File: src/rtl/fir_decimator_fifo_if.sv
// Handshake bundle between the FIR result stream, the decimator FIFO and its consumer.
interface fir_decimator_fifo_if #(
    parameter int DATA_W     = 10,
    parameter int FIFO_DEPTH = 4
);
    localparam int LVL_W = $clog2(FIFO_DEPTH) + 1;

    logic [DATA_W-1:0] i_data;
    logic              i_en;
    logic [DATA_W-1:0] o_data;
    logic              o_valid;
    logic              i_ready;
    logic [LVL_W-1:0]  o_level;
    logic              o_overflow;

    modport master (
        output i_data, i_en, i_ready,
        input  o_data, o_valid, o_level, o_overflow
    );

    modport slave (
        input  i_data, i_en, i_ready,
        output o_data, o_valid, o_level, o_overflow
    );
endinterface

File: src/rtl/fir_decimator_fifo.sv
// Accumulate-and-dump decimator (floor average of DECIM samples) feeding a small
// output FIFO drained over a valid/ready handshake, with a sticky overflow flag.
module fir_decimator_fifo #(
    parameter int DATA_W     = 10,
    parameter int DECIM      = 4,
    parameter int FIFO_DEPTH = 4
) (
    input  logic                i_clk,
    input  logic                i_rst,
    fir_decimator_fifo_if.slave bus
);
    localparam int SH    = $clog2(DECIM);
    localparam int ACC_W = DATA_W + SH;
    localparam int PTR_W = $clog2(FIFO_DEPTH);
    localparam int LVL_W = PTR_W + 1;
    localparam logic [SH-1:0]    LAST_PH  = SH'(DECIM - 1);
    localparam logic [LVL_W-1:0] FULL_LVL = LVL_W'(FIFO_DEPTH);

    function automatic logic [DATA_W-1:0] floor_avg(input logic [ACC_W-1:0] sum);
        return sum[ACC_W-1:SH];
    endfunction

    // Stage p0: accumulate; the dump edge produces the average combinationally
    logic [ACC_W-1:0]  acc_p0;
    logic [SH-1:0]     phase_p0;
    logic [ACC_W-1:0]  sum_p0;
    logic              vld_p0;
    logic [DATA_W-1:0] avg_p0;

    always_comb begin
        sum_p0 = acc_p0 + ACC_W'(bus.i_data);
        vld_p0 = bus.i_en && (phase_p0 == LAST_PH);
        avg_p0 = floor_avg(sum_p0);
    end

    always_ff @(posedge i_clk) begin
        if (i_rst) begin
            acc_p0   <= '0;
            phase_p0 <= '0;
        end else if (bus.i_en) begin
            if (vld_p0) begin
                acc_p0   <= '0;
                phase_p0 <= '0;
            end else begin
                acc_p0   <= sum_p0;
                phase_p0 <= phase_p0 + 1'b1;
            end
        end
    end

    // Stage p1: output FIFO with a registered head so o_data never depends on i_ready
    logic [DATA_W-1:0] mem_p1 [FIFO_DEPTH];
    logic [PTR_W-1:0]  wr_ptr_p1;
    logic [PTR_W-1:0]  rd_ptr_p1;
    logic [LVL_W-1:0]  level_p1;
    logic              vld_p1;
    logic [DATA_W-1:0] data_p1;
    logic              ovf_p1;

    logic              pop;
    logic              full;
    logic              push_ok;
    logic              drop;
    logic [PTR_W-1:0]  rd_ptr_nxt;
    logic [LVL_W-1:0]  level_nxt;
    logic [LVL_W-1:0]  remain;
    logic [DATA_W-1:0] data_nxt;

    always_comb begin
        pop        = vld_p1 && bus.i_ready;
        full       = (level_p1 == FULL_LVL);
        // a pop on the same edge frees the slot, so a full FIFO still accepts
        push_ok    = vld_p0 && (!full || pop);
        drop       = vld_p0 && full && !pop;
        rd_ptr_nxt = rd_ptr_p1 + PTR_W'(pop);
        remain     = level_p1 - LVL_W'(pop);
        level_nxt  = remain + LVL_W'(push_ok);
        data_nxt   = data_p1;
        if (remain != '0) begin
            data_nxt = mem_p1[rd_ptr_nxt];
        end else if (push_ok) begin
            data_nxt = avg_p0;
        end
    end

    always_ff @(posedge i_clk) begin
        if (push_ok) begin
            mem_p1[wr_ptr_p1] <= avg_p0;
        end
    end

    always_ff @(posedge i_clk) begin
        if (i_rst) begin
            wr_ptr_p1 <= '0;
            rd_ptr_p1 <= '0;
            level_p1  <= '0;
            vld_p1    <= 1'b0;
            data_p1   <= '0;
            ovf_p1    <= 1'b0;
        end else begin
            if (push_ok) begin
                wr_ptr_p1 <= wr_ptr_p1 + 1'b1;
            end
            rd_ptr_p1 <= rd_ptr_nxt;
            level_p1  <= level_nxt;
            vld_p1    <= (level_nxt != '0);
            data_p1   <= data_nxt;
            if (drop) begin
                ovf_p1 <= 1'b1;
            end
        end
    end

    assign bus.o_data     = data_p1;
    assign bus.o_valid    = vld_p1;
    assign bus.o_level    = level_p1;
    assign bus.o_overflow = ovf_p1;
endmodule

File: src/flat_wrapper.sv
// flat-port wrapper written by rule: the top's interface ports become plain ports
module fir_decimator_fifo_flat 
#(
    parameter int DATA_W     = 10,
    parameter int DECIM      = 4,
    parameter int FIFO_DEPTH = 4
)
  (i_clk, i_rst, bus_i_data, bus_i_en, bus_i_ready, bus_o_data, bus_o_valid, bus_o_level, bus_o_overflow);
  fir_decimator_fifo_if #(.DATA_W(DATA_W), .FIFO_DEPTH(FIFO_DEPTH)) bus_i ();
  input  logic i_clk;
  input  logic i_rst;
  input wire logic [$bits(bus_i.i_data)-1:0] bus_i_data;
  input wire logic [$bits(bus_i.i_en)-1:0] bus_i_en;
  input wire logic [$bits(bus_i.i_ready)-1:0] bus_i_ready;
  output wire logic [$bits(bus_i.o_data)-1:0] bus_o_data;
  output wire logic [$bits(bus_i.o_valid)-1:0] bus_o_valid;
  output wire logic [$bits(bus_i.o_level)-1:0] bus_o_level;
  output wire logic [$bits(bus_i.o_overflow)-1:0] bus_o_overflow;
  assign bus_i.i_data = bus_i_data;
  assign bus_i.i_en = bus_i_en;
  assign bus_i.i_ready = bus_i_ready;
  assign bus_o_data = bus_i.o_data;
  assign bus_o_valid = bus_i.o_valid;
  assign bus_o_level = bus_i.o_level;
  assign bus_o_overflow = bus_i.o_overflow;
  fir_decimator_fifo #(.DATA_W(DATA_W), .DECIM(DECIM), .FIFO_DEPTH(FIFO_DEPTH)) u_core (.i_clk(i_clk), .i_rst(i_rst), .bus(bus_i));
endmodule
File: config.mk
export PLATFORM = asap7
export DESIGN_NAME = fir_decimator_fifo_flat
export DESIGN_NICKNAME = d
export VERILOG_FILES = /design/src/rtl/fir_decimator_fifo_if.sv /design/src/rtl/fir_decimator_fifo.sv /design/src/flat_wrapper.sv
export SDC_FILE = /design/constraint.sdc
export NUM_CORES = 1
export LEC_CHECK = 0
export ABC_AREA = 1
export BUFFER_PORTS_ARGS = -buffer_cell BUFx2_ASAP7_75t_R
export CAP_MARGIN = 30
export CORE_AREA = 1 1 17.2 17.4
export CORNER = TC
export DETAILED_ROUTE_END_ITERATION = 10
export DIE_AREA = 0 0 18.2 18.4
export GPL_ROUTABILITY_DRIVEN = 0
export PLACE_DENSITY = 0.49
export SLEW_MARGIN = 30
export SYNTH_ARGS = -nofsm -noshare
export SYNTH_HDL_FRONTEND = slang
export SYNTH_SLANG_ARGS = --single-unit
File: constraint.sdc
# times in ps, capacitances in fF
create_clock -name i_clk -period 350 [get_ports i_clk]
set_input_delay 17.5 -clock i_clk [delete_from_list [all_inputs] [get_ports i_clk]]
set_output_delay 17.5 -clock i_clk [all_outputs]
set_load 1 [all_outputs]
Word level (Yosys, flattened, before mapping)
Memory sizes are Yosys's and may differ from the RTL's.
Cells that the tools add are included.
Operators by class
  $add $sub $neg: 6
  equal/unequal tests: 2
  muxes and demuxes: 6
  reduce and logical (&&, ||, !) cells: 11
Operators with widths (count)
  $mux W10: 2
  $add A12 B10 Y12: 1
  $mux W12: 1
  $reduce_bool A3 Y1: 2
  $logic_and A1 B1 Y1: 5
  $add A2 B1 Y2 const B: 2
  $add A3 B1 Y3: 1
  $eq A3 B3 Y1 const B: 1
  $sub A3 B1 Y3: 1
  $add A2 B1 Y2: 1
  $eq A2 B2 Y1 const B: 1
  $logic_not A1 Y1: 2
  $mux W1: 2
  $mux W2: 1
  $reduce_bool A2 Y1: 1
  $logic_or A1 B1 Y1: 1
Word-level totals
  register bits: 33
  RAM bits: 40
  output and inout bits: 15
  word-level logic and storage cells: 34
  memories: 1
Memory list
  u_core.mem_p1: depth 4, width 10, read ports 1, clocked after Yosys merged registers in 0, write ports 1, RTL line fir_decimator_fifo.sv:52  | logic [DATA_W-1:0] mem_p1 [FIFO_DEPTH];

Logic depth before layout (Yosys ltp)
Gate-level depths: netlist of run 1.
  depth in word-level cells: 6
  depth in mapped cells: 11
  gate-level depth less buffers: 11

Least setup slack after synthesis of run 1
OpenSTA, ideal clock, no wires.
  path type: register to register
  start: reg u_core.acc_p0[1]
  end: mem u_core.mem_p1[0][8]
  library setup time: 21.0 ps
  arrival: 271.0 ps
  required time: 329.0 ps
  path slack: 58.0 ps
  stages on the path, launching flop included: 11
  buffers on the path: 0
  period minus slack after synthesis: 292.0 ps
  cells stage by stage: DFFHQNx1 > INVx1 > FAx1 > INVx1 > NAND3x1 > INVx1 > OAI21x1 > OAI21x1 > NOR2x1 > NOR2x1 > AOI21x1
On the way
  longest elaborated chain between the ends: 1
RTL lines
  from (decl): RTL line fir_decimator_fifo.sv:24  | logic [ACC_W-1:0] acc_p0;
  from (signal assigned): RTL line fir_decimator_fifo.sv:45  | acc_p0 <= sum_p0;
  $add A12 B10 Y12: RTL line fir_decimator_fifo.sv:31  | sum_p0 = acc_p0 + ACC_W'(bus.i_data);
  to (decl): RTL line fir_decimator_fifo.sv:52
No other way between the ends.

Worst setup path after layout of run 1
  start: reg u_core.acc_p0[1]
  end: mem u_core.mem_p1[3][8]
Same word-level chain as after synthesis.

==> run_results.csv, run 1 <==
group,metric,value,unit
status,status,"finished clean",
die,die_area,335,sq um
global_routing,grt_use_total,4.97,%
drt,viasPerCell,6.05,
timing,worst_slack,37.7,ps
final_layout,num_antenna_cells,0,
final_layout,layout_common_cells,"74 x INVx1, 73 x DFFHQNx1, 69 x NOR2x1",
die,die_h,18.4,um
pwr,ir_drop,3.02,mV
final_layout,final_common_cell,"INVx1",
worst_setup_path,worstPathArrival,362,ps
drt,drc_errors,0,
synthesis,synth_area_leaders,"DFFHQNx1 33%, AOI21x1 12%, NOR2x1 9.4%, NAND2x1 8.2%, OAI21x1 6.3%",
synthesis,synth_cell_types,32,
cts,clkTransAtPathRegs,24,ps
drt,drt_iter0_markers,82,
drt,wl_per_cell,1.89,um
drt,vias,4175,
placed_design,io_buffers,28,
cts,clock_latency,64,ps
die,core_area,262,sq um
synthesis,ys_seq_elements,73,
synthesis,synthArstFlopShare,0,%
timing,rsz0062_at_grt,"false",
synthesis,yosys_warnings,1,
final_layout,syn2layout_area_growth,10.5,%
worst_hold_path,min_path_type,"in2reg",
cts,root_buffer,"BUFx4",
cts,clockBufferDepth,2,
cts,cts_htree_levels,3,
synthesis,synth_top_area_share,33.1,%
final_layout,fin_nets,580,
global_routing,grt_max_degree,21,
worst_setup_path,cp-start-kind,"flip-flop",
cts,cts_tree,"built",
final_layout,drive_gt1_share,24.2,%
drt,drtPass1Iterations,3,
global_routing,grt_pass1_wl,2.10,mm
synthesis,syn_nets,547,
synthesis,yosysTopAreaCell,"DFFHQNx1",
cts,cts.sinks,73,
worst_setup_path,critPathRequiredTime,400,ps
timing,tns,0,ps
global_routing,gr-total-overflow,0,
final_layout,num-fill-cells,1195,
cts,cts_buffers,9,
synthesis,synth_cells,532,
die,row_count,60,
die,start_util,24.6,%
die,ios,29,
synthesis,ys_seq_area_share,33.1,%
worst_setup_path,path_class,"reg2reg",
run,maxCapViolCount,0,
timing,clock_skew,4.86,ps
die,die_w,18.2,um
timing,tightestPinTransition,133,ps
pwr,leakage,60.4,nW
pwr,p_per_area,12700,nW/um^2
synthesis,syn_avg_cell_area,0.121,sq um
timing,finalCritPeriodShare,89.2,%
worst_setup_path,cp_max_fo,4,
global_routing,grt_pass1_vias,4137,
timing,maxSlewViolCount,0,
worst_setup_path,crit_path_end_kind,"flip-flop",
cts,cts_resized,0,
timing,min_period,312,ps
drt,drt_wl_total,1.30,mm
synthesis,synthesis.area,64.3,sq um
placed_design,place_ws,37.0,ps
timing,clock.fmax,3200,MHz
cts,post-cts-setup-buffer-count,0,
timing,hold_viol,0,
synthesis,ys.flop_type,"DFFHQNx1",
timing,setup_violations,0,
placed_design,dp_hpwl,990,um
drt,antenna_left,0,
timing,relSlewSlack,58.5,%
cell families (layout without fill, tap and decap cells):
kind of cell	after synthesis	count (layout)	synth area share [%]
simple gates	187	187	26.5
buf+inv	97	135	8.46
flops	73	73	33.1
fa+ha+maj	1	1	0.317
compound gates	153	153	26.3
xor+xnor	21	21	5.24
per-layer routing:
layer / wire length (um) / vias to the layer above / global-route usage, %
M3: 596 / 113 / 9.35
M7: 0 / - / 0
M4: 73 / 18 / 1.83
M6: 0 / 0 / 0
M1: - / 1749 / -
M5: 18 / 0 / 0.885
M2: 616 / 2295 / 12.3
Yosys cell counts (2+ instances only):
cell type and n:
BUFx2 10, INVx1 74, OR3x1 8, OA211x2 2
XOR2x2 15, AO21x1 28, OA22x2 2, AO22x1 3
XNOR2x2 6, AND3x1 10, BUFx12f 2, OA21x2 10
INVx2 4, NOR2x1 69, AND2x2 27, OAI21x1 35
DFFHQNx1 73, NOR2x2 4, AO21x2 5, NAND3x1 2
NAND2x2 4, BUFx3 4, AOI21x1 67, NAND2x1 60
critical path, stage by stage, from the launching register on:
cell and delay, ps:
DFFHQNx1 71, INVx1 25, FAx1 27, INVx1 21, NAND3x1 35, INVx1 17, OAI21x1 16, OAI21x1 12
NOR2x1 27, NOR2x1 29, AOI21x1 17
metrics by stage:
step                      cell area [sq um]  cells  utilization, %  hold slack [ps]  power, mW
final                                  71.0    690            27.2             9.34      0.902
after global routing                   71.0    690            27.2             7.66      0.941
after CTS                              71.0    690            27.2             7.11      0.912
after detailed placement               69.1    673            26.4             53.2      0.737
after global placement                 69.1    673            26.4             52.7      0.736
after floorplan                        64.3    532               -             42.3      0.669
path summary, 6_finish.rpt:
kind                  startpoint              endpoint  slack, ps  cells after the start
max             u_core.acc_p0[1]   u_core.mem_p1[3][8]         38                     10
min                        i_rst  u_core.bus.o_data[7]          9                      3
max reg2reg     u_core.acc_p0[1]   u_core.mem_p1[3][8]         38                     10
min reg2reg  u_core.mem_p1[2][8]   u_core.mem_p1[2][8]         53                      1
registers in the layout, summed over array words and instances (netlist names):
name	flops
u_core.bus.o_data	10
u_core.bus.o_valid	1
u_core.rd_ptr_p1	2
u_core.mem_p1	40
u_core.bus.o_level	3
u_core.phase_p0	2
u_core.bus.o_overflow	1
u_core.acc_p0	12
u_core.wr_ptr_p1	2
cell type report:
| cell class | count | area [sq um] | area share (%) |
|---|---|---|---|
| sequential | 73 | 21.3 | 30.0 |
| tap | 120 | 3.50 | 4.93 |
| timing repair buffer | 38 | 2.96 | 4.17 |
| inverter | 81 | 3.83 | 5.40 |
| clock inverter | 3 | 0.219 | 0.308 |
| clock buffer | 13 | 1.65 | 2.32 |
| multi-input combinational | 362 | 37.6 | 52.9 |
power by group:
part	internal, mW	switching (mW)	total (mW)
Clock	0.0905	0.0902	0.181
Sequential	0.319	0.0301	0.350
Combinational	0.156	0.216	0.372
Total	0.566	0.336	0.902
what timing repair did:
action	4_1_cts	5_1_grt
setup endpoints to repair	0	0
endpoints found under the hold margin	1	0
hold buffers	1	0
No activity file was read; power rests on OpenSTA's default activity.
==> run 2, diff against run 1 <==
- BUFFER_PORTS_ARGS: -buffer_cell BUFx2_ASAP7_75t_R -> -buffer_cell BUFx3_ASAP7_75t_R
==> run_results.csv, run 2 (synthesis gave the netlist of run 1 again) <==
group,metric,value,unit
drt,drc_errors,0,
pwr,leakage,62.0,nW
worst_setup_path,slowest_stage,"DFFHQNx1",
timing,clock_skew,4.41,ps
placed_design,place_ws,40.1,ps
final_layout,largest_reg_flops,40,
die,ios,29,
worst_setup_path,critPathMaxStageDelay,71,ps
drt,drt_wl_total,1.31,mm
worst_hold_path,hold_end,"u_core.bus.o_data[9]",
worst_setup_path,worstPathArrival,357,ps
worst_hold_path,min_from,"i_rst",
cts,root_buffer,"BUFx4",
timing,rsz0062_at_grt,"false",
pwr,p_seq_share,37.7,%
die,die_area,335,sq um
worst_setup_path,path_class,"reg2reg",
drt,vias,4158,
cts,cts_buffers,9,
global_routing,gr-total-overflow,0,
cts,post-cts-setup-buffer-count,0,
drt,viasPerCell,6.03,
global_routing,grt_pass1_wl,2.09,mm
die,core_area,262,sq um
worst_setup_path,r2r_slack,43,ps
worst_setup_path,critical_path.top_delay_family,"simple AND/OR/NAND/NOR gates",
final_layout,final_common_cell,"INVx1",
worst_setup_path,cp_max_fo,4,
worst_setup_path,cp-start-kind,"flip-flop",
timing,tns,0,ps
pwr,swShare,36.6,%
timing,worst_slack,42.7,ps
cts,clkTransAtPathRegs,25,ps
timing,hold_viol,0,
timing,setup_violations,0,
cts,cts_htree_levels,3,
worst_setup_path,critPathBufInv,3,
timing,finalCritPeriodShare,87.8,%
placed_design,io_buffers,28,
final_layout,drive_gt1_share,24.2,%
final_layout,fin_util,27.4,%
die,die_h,18.4,um
worst_setup_path,critPathRequiredTime,400,ps
pwr,power_frac_comb,41.1,%
pwr,power_switching,0.339,mW
timing,tightestPinTransition,111,ps
timing,min_period,307,ps
final_layout,syn2layout_area_growth,11.4,%
worst_setup_path,r2r-end,"u_core.mem_p1[1][8]",
drt,wl_per_cell,1.90,um
worst_setup_path,r2r-start,"u_core.acc_p0[1]",
die,row_count,60,
final_layout,top_register,"u_core.mem_p1",
pwr,clockPowerShare,21.3,%
global_routing,grt_pass1_vias,4081,
cts,cts_tree,"built",
placed_design,dp_hpwl,1.00,mm
worst_setup_path,worstPathCellList,"INVx1 > FAx1 > INVx1 > NAND3x1 > INVx1 > OAI21x1 > OAI21x1 > NOR2x1 > NOR2x1 > AOI21x1",
timing,maxSlewViolCount,0,
worst_setup_path,crit_top_cell,"INVx1",
die,die_w,18.2,um
status,status,"finished clean",
worst_setup_path,crit_path_end_kind,"flip-flop",
drt,drt_iter0_markers,43,
cts,clockBufferDepth,2,
pwr,p_per_area,12900,nW/um^2
run,maxCapViolCount,0,
pwr,p_int,0.588,mW
drt,antenna_left,0,
worst_hold_path,hold_path_depth,3,
cts,clock_latency,65,ps
pwr,ir_drop,2.90,mV
final_layout,num_antenna_cells,0,
worst_hold_path,min_path_type,"in2reg",
timing,clock.fmax,3250,MHz
die,start_util,24.6,%
drt,drtPass1Iterations,3,
final_layout,fin_nets,581,
timing,relSlewSlack,65.3,%
global_routing,grt_use_total,5.03,%
worst_setup_path,reg2regPathDepth,10,
global_routing,grt_max_degree,21,
final_layout,layout_common_cells,"74 x INVx1, 73 x DFFHQNx1, 69 x NOR2x1",
cts,cts.sinks,73,
-- run 2: changes by cell type in the layout (fill, tap and decap cells not counted) --
cell,delta
BUFx3,+29
BUFx2,-27
INVx3,-2
BUFx10,-1
BUFx24,+1
BUFx6f,-1
INVx5,+1
-- run 2: how the worst max path moves through the flow --
stage                           from             endpoint  cells after the start
floorplan           u_core.acc_p0[1]  u_core.mem_p1[0][8]                     10
detailed placement  u_core.acc_p0[1]  u_core.mem_p1[0][6]                      8
finish              u_core.acc_p0[1]  u_core.mem_p1[1][8]                     10
global placement    u_core.acc_p0[1]  u_core.mem_p1[3][8]                     10
global route        u_core.acc_p0[1]  u_core.mem_p1[3][6]                      8
CTS                 u_core.acc_p0[1]  u_core.mem_p1[1][6]                      8
-- run 2: timing repair --
action | 4_1_cts | 5_1_grt
gates resized for setup | 0 | 0
hold buffers | 2 | 0
hold endpoints to repair | 17 | 0
-- run 2: power by group through the flow --
stage	registers, mW	logic [mW]	clock network [mW]
final	0.349	0.381	0.197
after global routing	0.352	0.404	0.208
after CTS	0.350	0.386	0.201
after detailed placement	0.361	0.384	0
after global placement	0.361	0.383	0
after floorplan	0.356	0.313	0
-- run 2: worst register-to-register path: cells and delay by family, from the launching register on --
kind                       cells  stage delay, ps
and+or+nand+nor                3              89
buffers and inverters          3              63
adders and majority gates      1              28
DFF                            1              71
AOI/OAI and AO/OA              3              45
-- run 2: layout make-up --
| type | instances | area [sq um] |
|---|---|---|
| fillers | 1204 | 190 |
| flip-flops and latches | 73 | 21.3 |
| clock buffers | 13 | 1.88 |
| multi-input cells | 362 | 37.6 |
| clock inverters | 2 | 0.175 |
| well taps | 120 | 3.50 |
| inverters | 81 | 3.83 |
| repair buffers | 39 | 3.38 |
-- run 2: layer usage --
layer,routed length (um),track usage (%),vias up
M5,23,1.09,0
M1,-,-,1750
M6,0,0,0
M7,0,0,-
M4,65,1.78,26
M3,620,9.58,105
M2,602,12.2,2277
-- run 2: stage by stage --
| stage | power (mW) | area [sq um] | hold slack (ps) | std cells |
|---|---|---|---|---|
| floorplan | 0.669 | 64.3 | 42.3 | 532 |
| global placement | 0.744 | 69.4 | 52.2 | 673 |
| detailed placement | 0.745 | 69.4 | 52.2 | 673 |
| CTS | 0.936 | 71.6 | 0.841 | 690 |
| global route | 0.964 | 71.6 | 1.64 | 690 |
| finish | 0.927 | 71.6 | 3.70 | 690 |
==> run 3, diff against run 2 <==
- ABC_AREA: 1 -> not set
- CORE_AREA: 1 1 17.2 17.4 -> 1 1 16.5 16.7
- CTS_CLUSTER_SIZE: not set -> 25
- DIE_AREA: 0 0 18.2 18.4 -> 0 0 17.5 17.7
- PLACE_DENSITY: 0.49 -> 0.5
- clock period: 350 -> 400 ps (I/O delays scaled with it)
==> run_results.csv, run 3 <==
group,metric,value,unit
pwr,leakage,59.9,nW
drt,vias,3985,
synthesis,syn_nets,477,
timing,tns,0,ps
worst_setup_path,critPathRequiredTime,461,ps
worst_hold_path,min_path_type,"in2reg",
global_routing,grt_max_degree,23,
worst_setup_path,r2r-start,"u_core.acc_p0[0]",
die,row_count,57,
final_layout,multi_input_comb_area,34.0,sq um
die,start_util,24.8,%
synthesis,yosysTopAreaCell,"DFFHQNx1",
cts,cts_htree_levels,3,
final_layout,ff_latch_area,21.3,sq um
synthesis,synthArstFlopShare,0,%
final_layout,top_register,"u_core.mem_p1",
drt,drt_iter0_markers,54,
synthesis,synth_top_area_share,36.1,%
timing,min_period,339,ps
worst_setup_path,path_class,"reg2reg",
final_layout,syn2layout_area_growth,11.9,%
final_layout,fin_nets,503,
synthesis,synthTopCellsByCount,"73 x DFFHQNx1, 63 x NAND2x1, 55 x OA21x2, 42 x INVx1, 25 x AO21x1",
pwr,p_per_area,12300,nW/um^2
worst_setup_path,crit_path_end_kind,"flip-flop",
global_routing,grt_use_total,4.92,%
final_layout,largest_reg_flops,40,
placed_design,io_buffers,28,
synthesis,syn_avg_cell_area,0.128,sq um
synthesis,yosys_warnings,1,
drt,drtPass1Iterations,3,
final_layout,final_cells,607,
synthesis,synthesis.area,59.0,sq um
drt,wl_per_cell,2.02,um
die,die_w,17.5,um
timing,hold_viol,0,
drt,antenna_left,0,
worst_hold_path,hold_end,"u_core.acc_p0[9]",
pwr,ir_drop,2.70,mV
cts,cts_resized,0,
pwr,power.total,0.814,mW
worst_setup_path,cp-start-kind,"flip-flop",
timing,setup_violations,0,
drt,drt_wl_total,1.23,mm
final_layout,drive_gt1_share,39.6,%
worst_hold_path,min_from,"bus_i_en",
synthesis,synth.most_common_cell,"DFFHQNx1",
timing,clock_skew,4.10,ps
cts,cts.sinks,73,
cts,clkTransAtPathRegs,25,ps
cts,cts_tree,"built",
die,die_h,17.7,um
worst_setup_path,worstPathArrival,400,ps
global_routing,grt_pass1_vias,3724,
final_layout,layout_common_cells,"73 x DFFHQNx1, 63 x NAND2x1, 55 x OA21x2",
synthesis,synth_cell_types,34,
drt,wl_m3,608,um
die,core_area,238,sq um
global_routing,grt_pass1_wl,1.92,mm
worst_setup_path,r2r-end,"u_core.bus.o_data[4]",
worst_setup_path,reg2regPathDepth,10,
run,maxCapViolCount,0,
status,status,"finished clean",
global_routing,gr-total-overflow,0,
synthesis,ys_seq_elements,73,
drt,wl_m2,534,um
final_layout,num_antenna_cells,0,
timing,rsz0062_at_grt,"false",
timing,finalCritPeriodShare,84.7,%
drt,viasPerCell,6.57,
worst_hold_path,hold_path_depth,2,
cts,root_buffer,"BUFx4",
synthesis,ys.flop_type,"DFFHQNx1",
synthesis,synth_cells,462,
die,die_area,310,sq um
timing,worst_slack,61.3,ps
timing,maxSlewViolCount,0,
placed_design,dp_hpwl,882,um
synthesis,ys_seq_area_share,36.1,%
cts,cts_buffers,9,
cts,clock_latency,65,ps
final_layout,final_common_cell,"DFFHQNx1",
placed_design,numPlacedInstances,588,
timing,clock.fmax,2950,MHz
die,ios,29,
drt,wl_m4,59,um
cts,clockBufferDepth,2,
drt,drc_errors,0,
timing,relSlewSlack,57.1,%
synthesis,synth_area_leaders,"DFFHQNx1 36%, OA21x2 9.5%, NAND2x1 9.3%, OA211x2 4.7%, XNOR2x2 3.8%",
worst_setup_path,cp_max_fo,6,
placed_design,place_ws,60.7,ps
timing,tightestPinTransition,137,ps
final_layout,num-fill-cells,1066,
worst_setup_path,r2r_slack,61,ps
run 3: logic make-up (layout without fill, tap and decap cells):
group	Yosys count	count (layout)	share of synthesized area (%)
buffers and inverters	67	98	6.32
flip-flops	73	73	36.1
AO/OA/AOI/OAI	135	135	25.3
XOR/XNOR	25	25	6.96
AND/OR/NAND/NOR	155	155	23.7
adder cells (fa/ha/maj)	7	7	1.68
run 3: layout make-up:
type | instances | area share (%)
clock inverter | 3 | 0.464
multi-input combinational | 322 | 51.5
tap | 114 | 5.03
inverter | 45 | 3.09
timing repair buffer | 37 | 4.83
sequential | 73 | 32.2
clock buffer | 13 | 2.85
run 3: per-stage QoR:
step | hold WS [ps] | utilization, % | instance area, sq um
finish | 3.93 | 27.8 | 66.0
global route | 0.343 | 27.8 | 66.0
CTS | 0.305 | 27.8 | 66.0
detailed placement | 43.4 | 26.8 | 63.6
global placement | 43.5 | 26.8 | 63.6
floorplan | 39.4 | - | 59.0
run 3: how the worst max path moves through the flow:
stage	from	to	slack, ps	cells past startpoint
global placement	u_core.acc_p0[0]	u_core.acc_p0[8]	59	10
floorplan	u_core.acc_p0[0]	u_core.acc_p0[10]	86	10
detailed placement	u_core.acc_p0[0]	u_core.acc_p0[8]	61	10
global route	u_core.acc_p0[0]	u_core.acc_p0[8]	52	10
CTS	u_core.acc_p0[0]	u_core.acc_p0[8]	60	10
finish	u_core.acc_p0[0]	u_core.bus.o_data[4]	61	10
run 3: timing repair:
item / CTS / global route
hold endpoints to repair: 8 / 0
setup buffers: 0 / 0
hold buffers: 3 / 0
run 3: worst max-delay path: stages (launching register included):
cell and delay, ps:
DFFHQNx1 57, INVx1 16, AND2x2 25, FAx1 28
INVx1 17, MAJx2 32, AO221x1 38, NAND2x1 18
XNOR2x2 46, AO21x1 25, OA211x2 31
run 3: layer usage:
layer | vias to the layer above | share of wire [%] | global-route usage [%]
M7 | - | 0 | 0
M2 | 2227 | 43 | 11.7
M4 | 24 | 4.8 | 1.13
M1 | 1605 | - | -
M6 | 0 | 0 | 0
M3 | 129 | 50 | 9.64
M5 | 0 | 2.0 | 1.54
run 3: report_power, final:
part	switching [mW]	internal [mW]	total [mW]
combinational	0.151	0.169	0.320
sequential	0.0274	0.286	0.313
clock	0.0848	0.0952	0.180
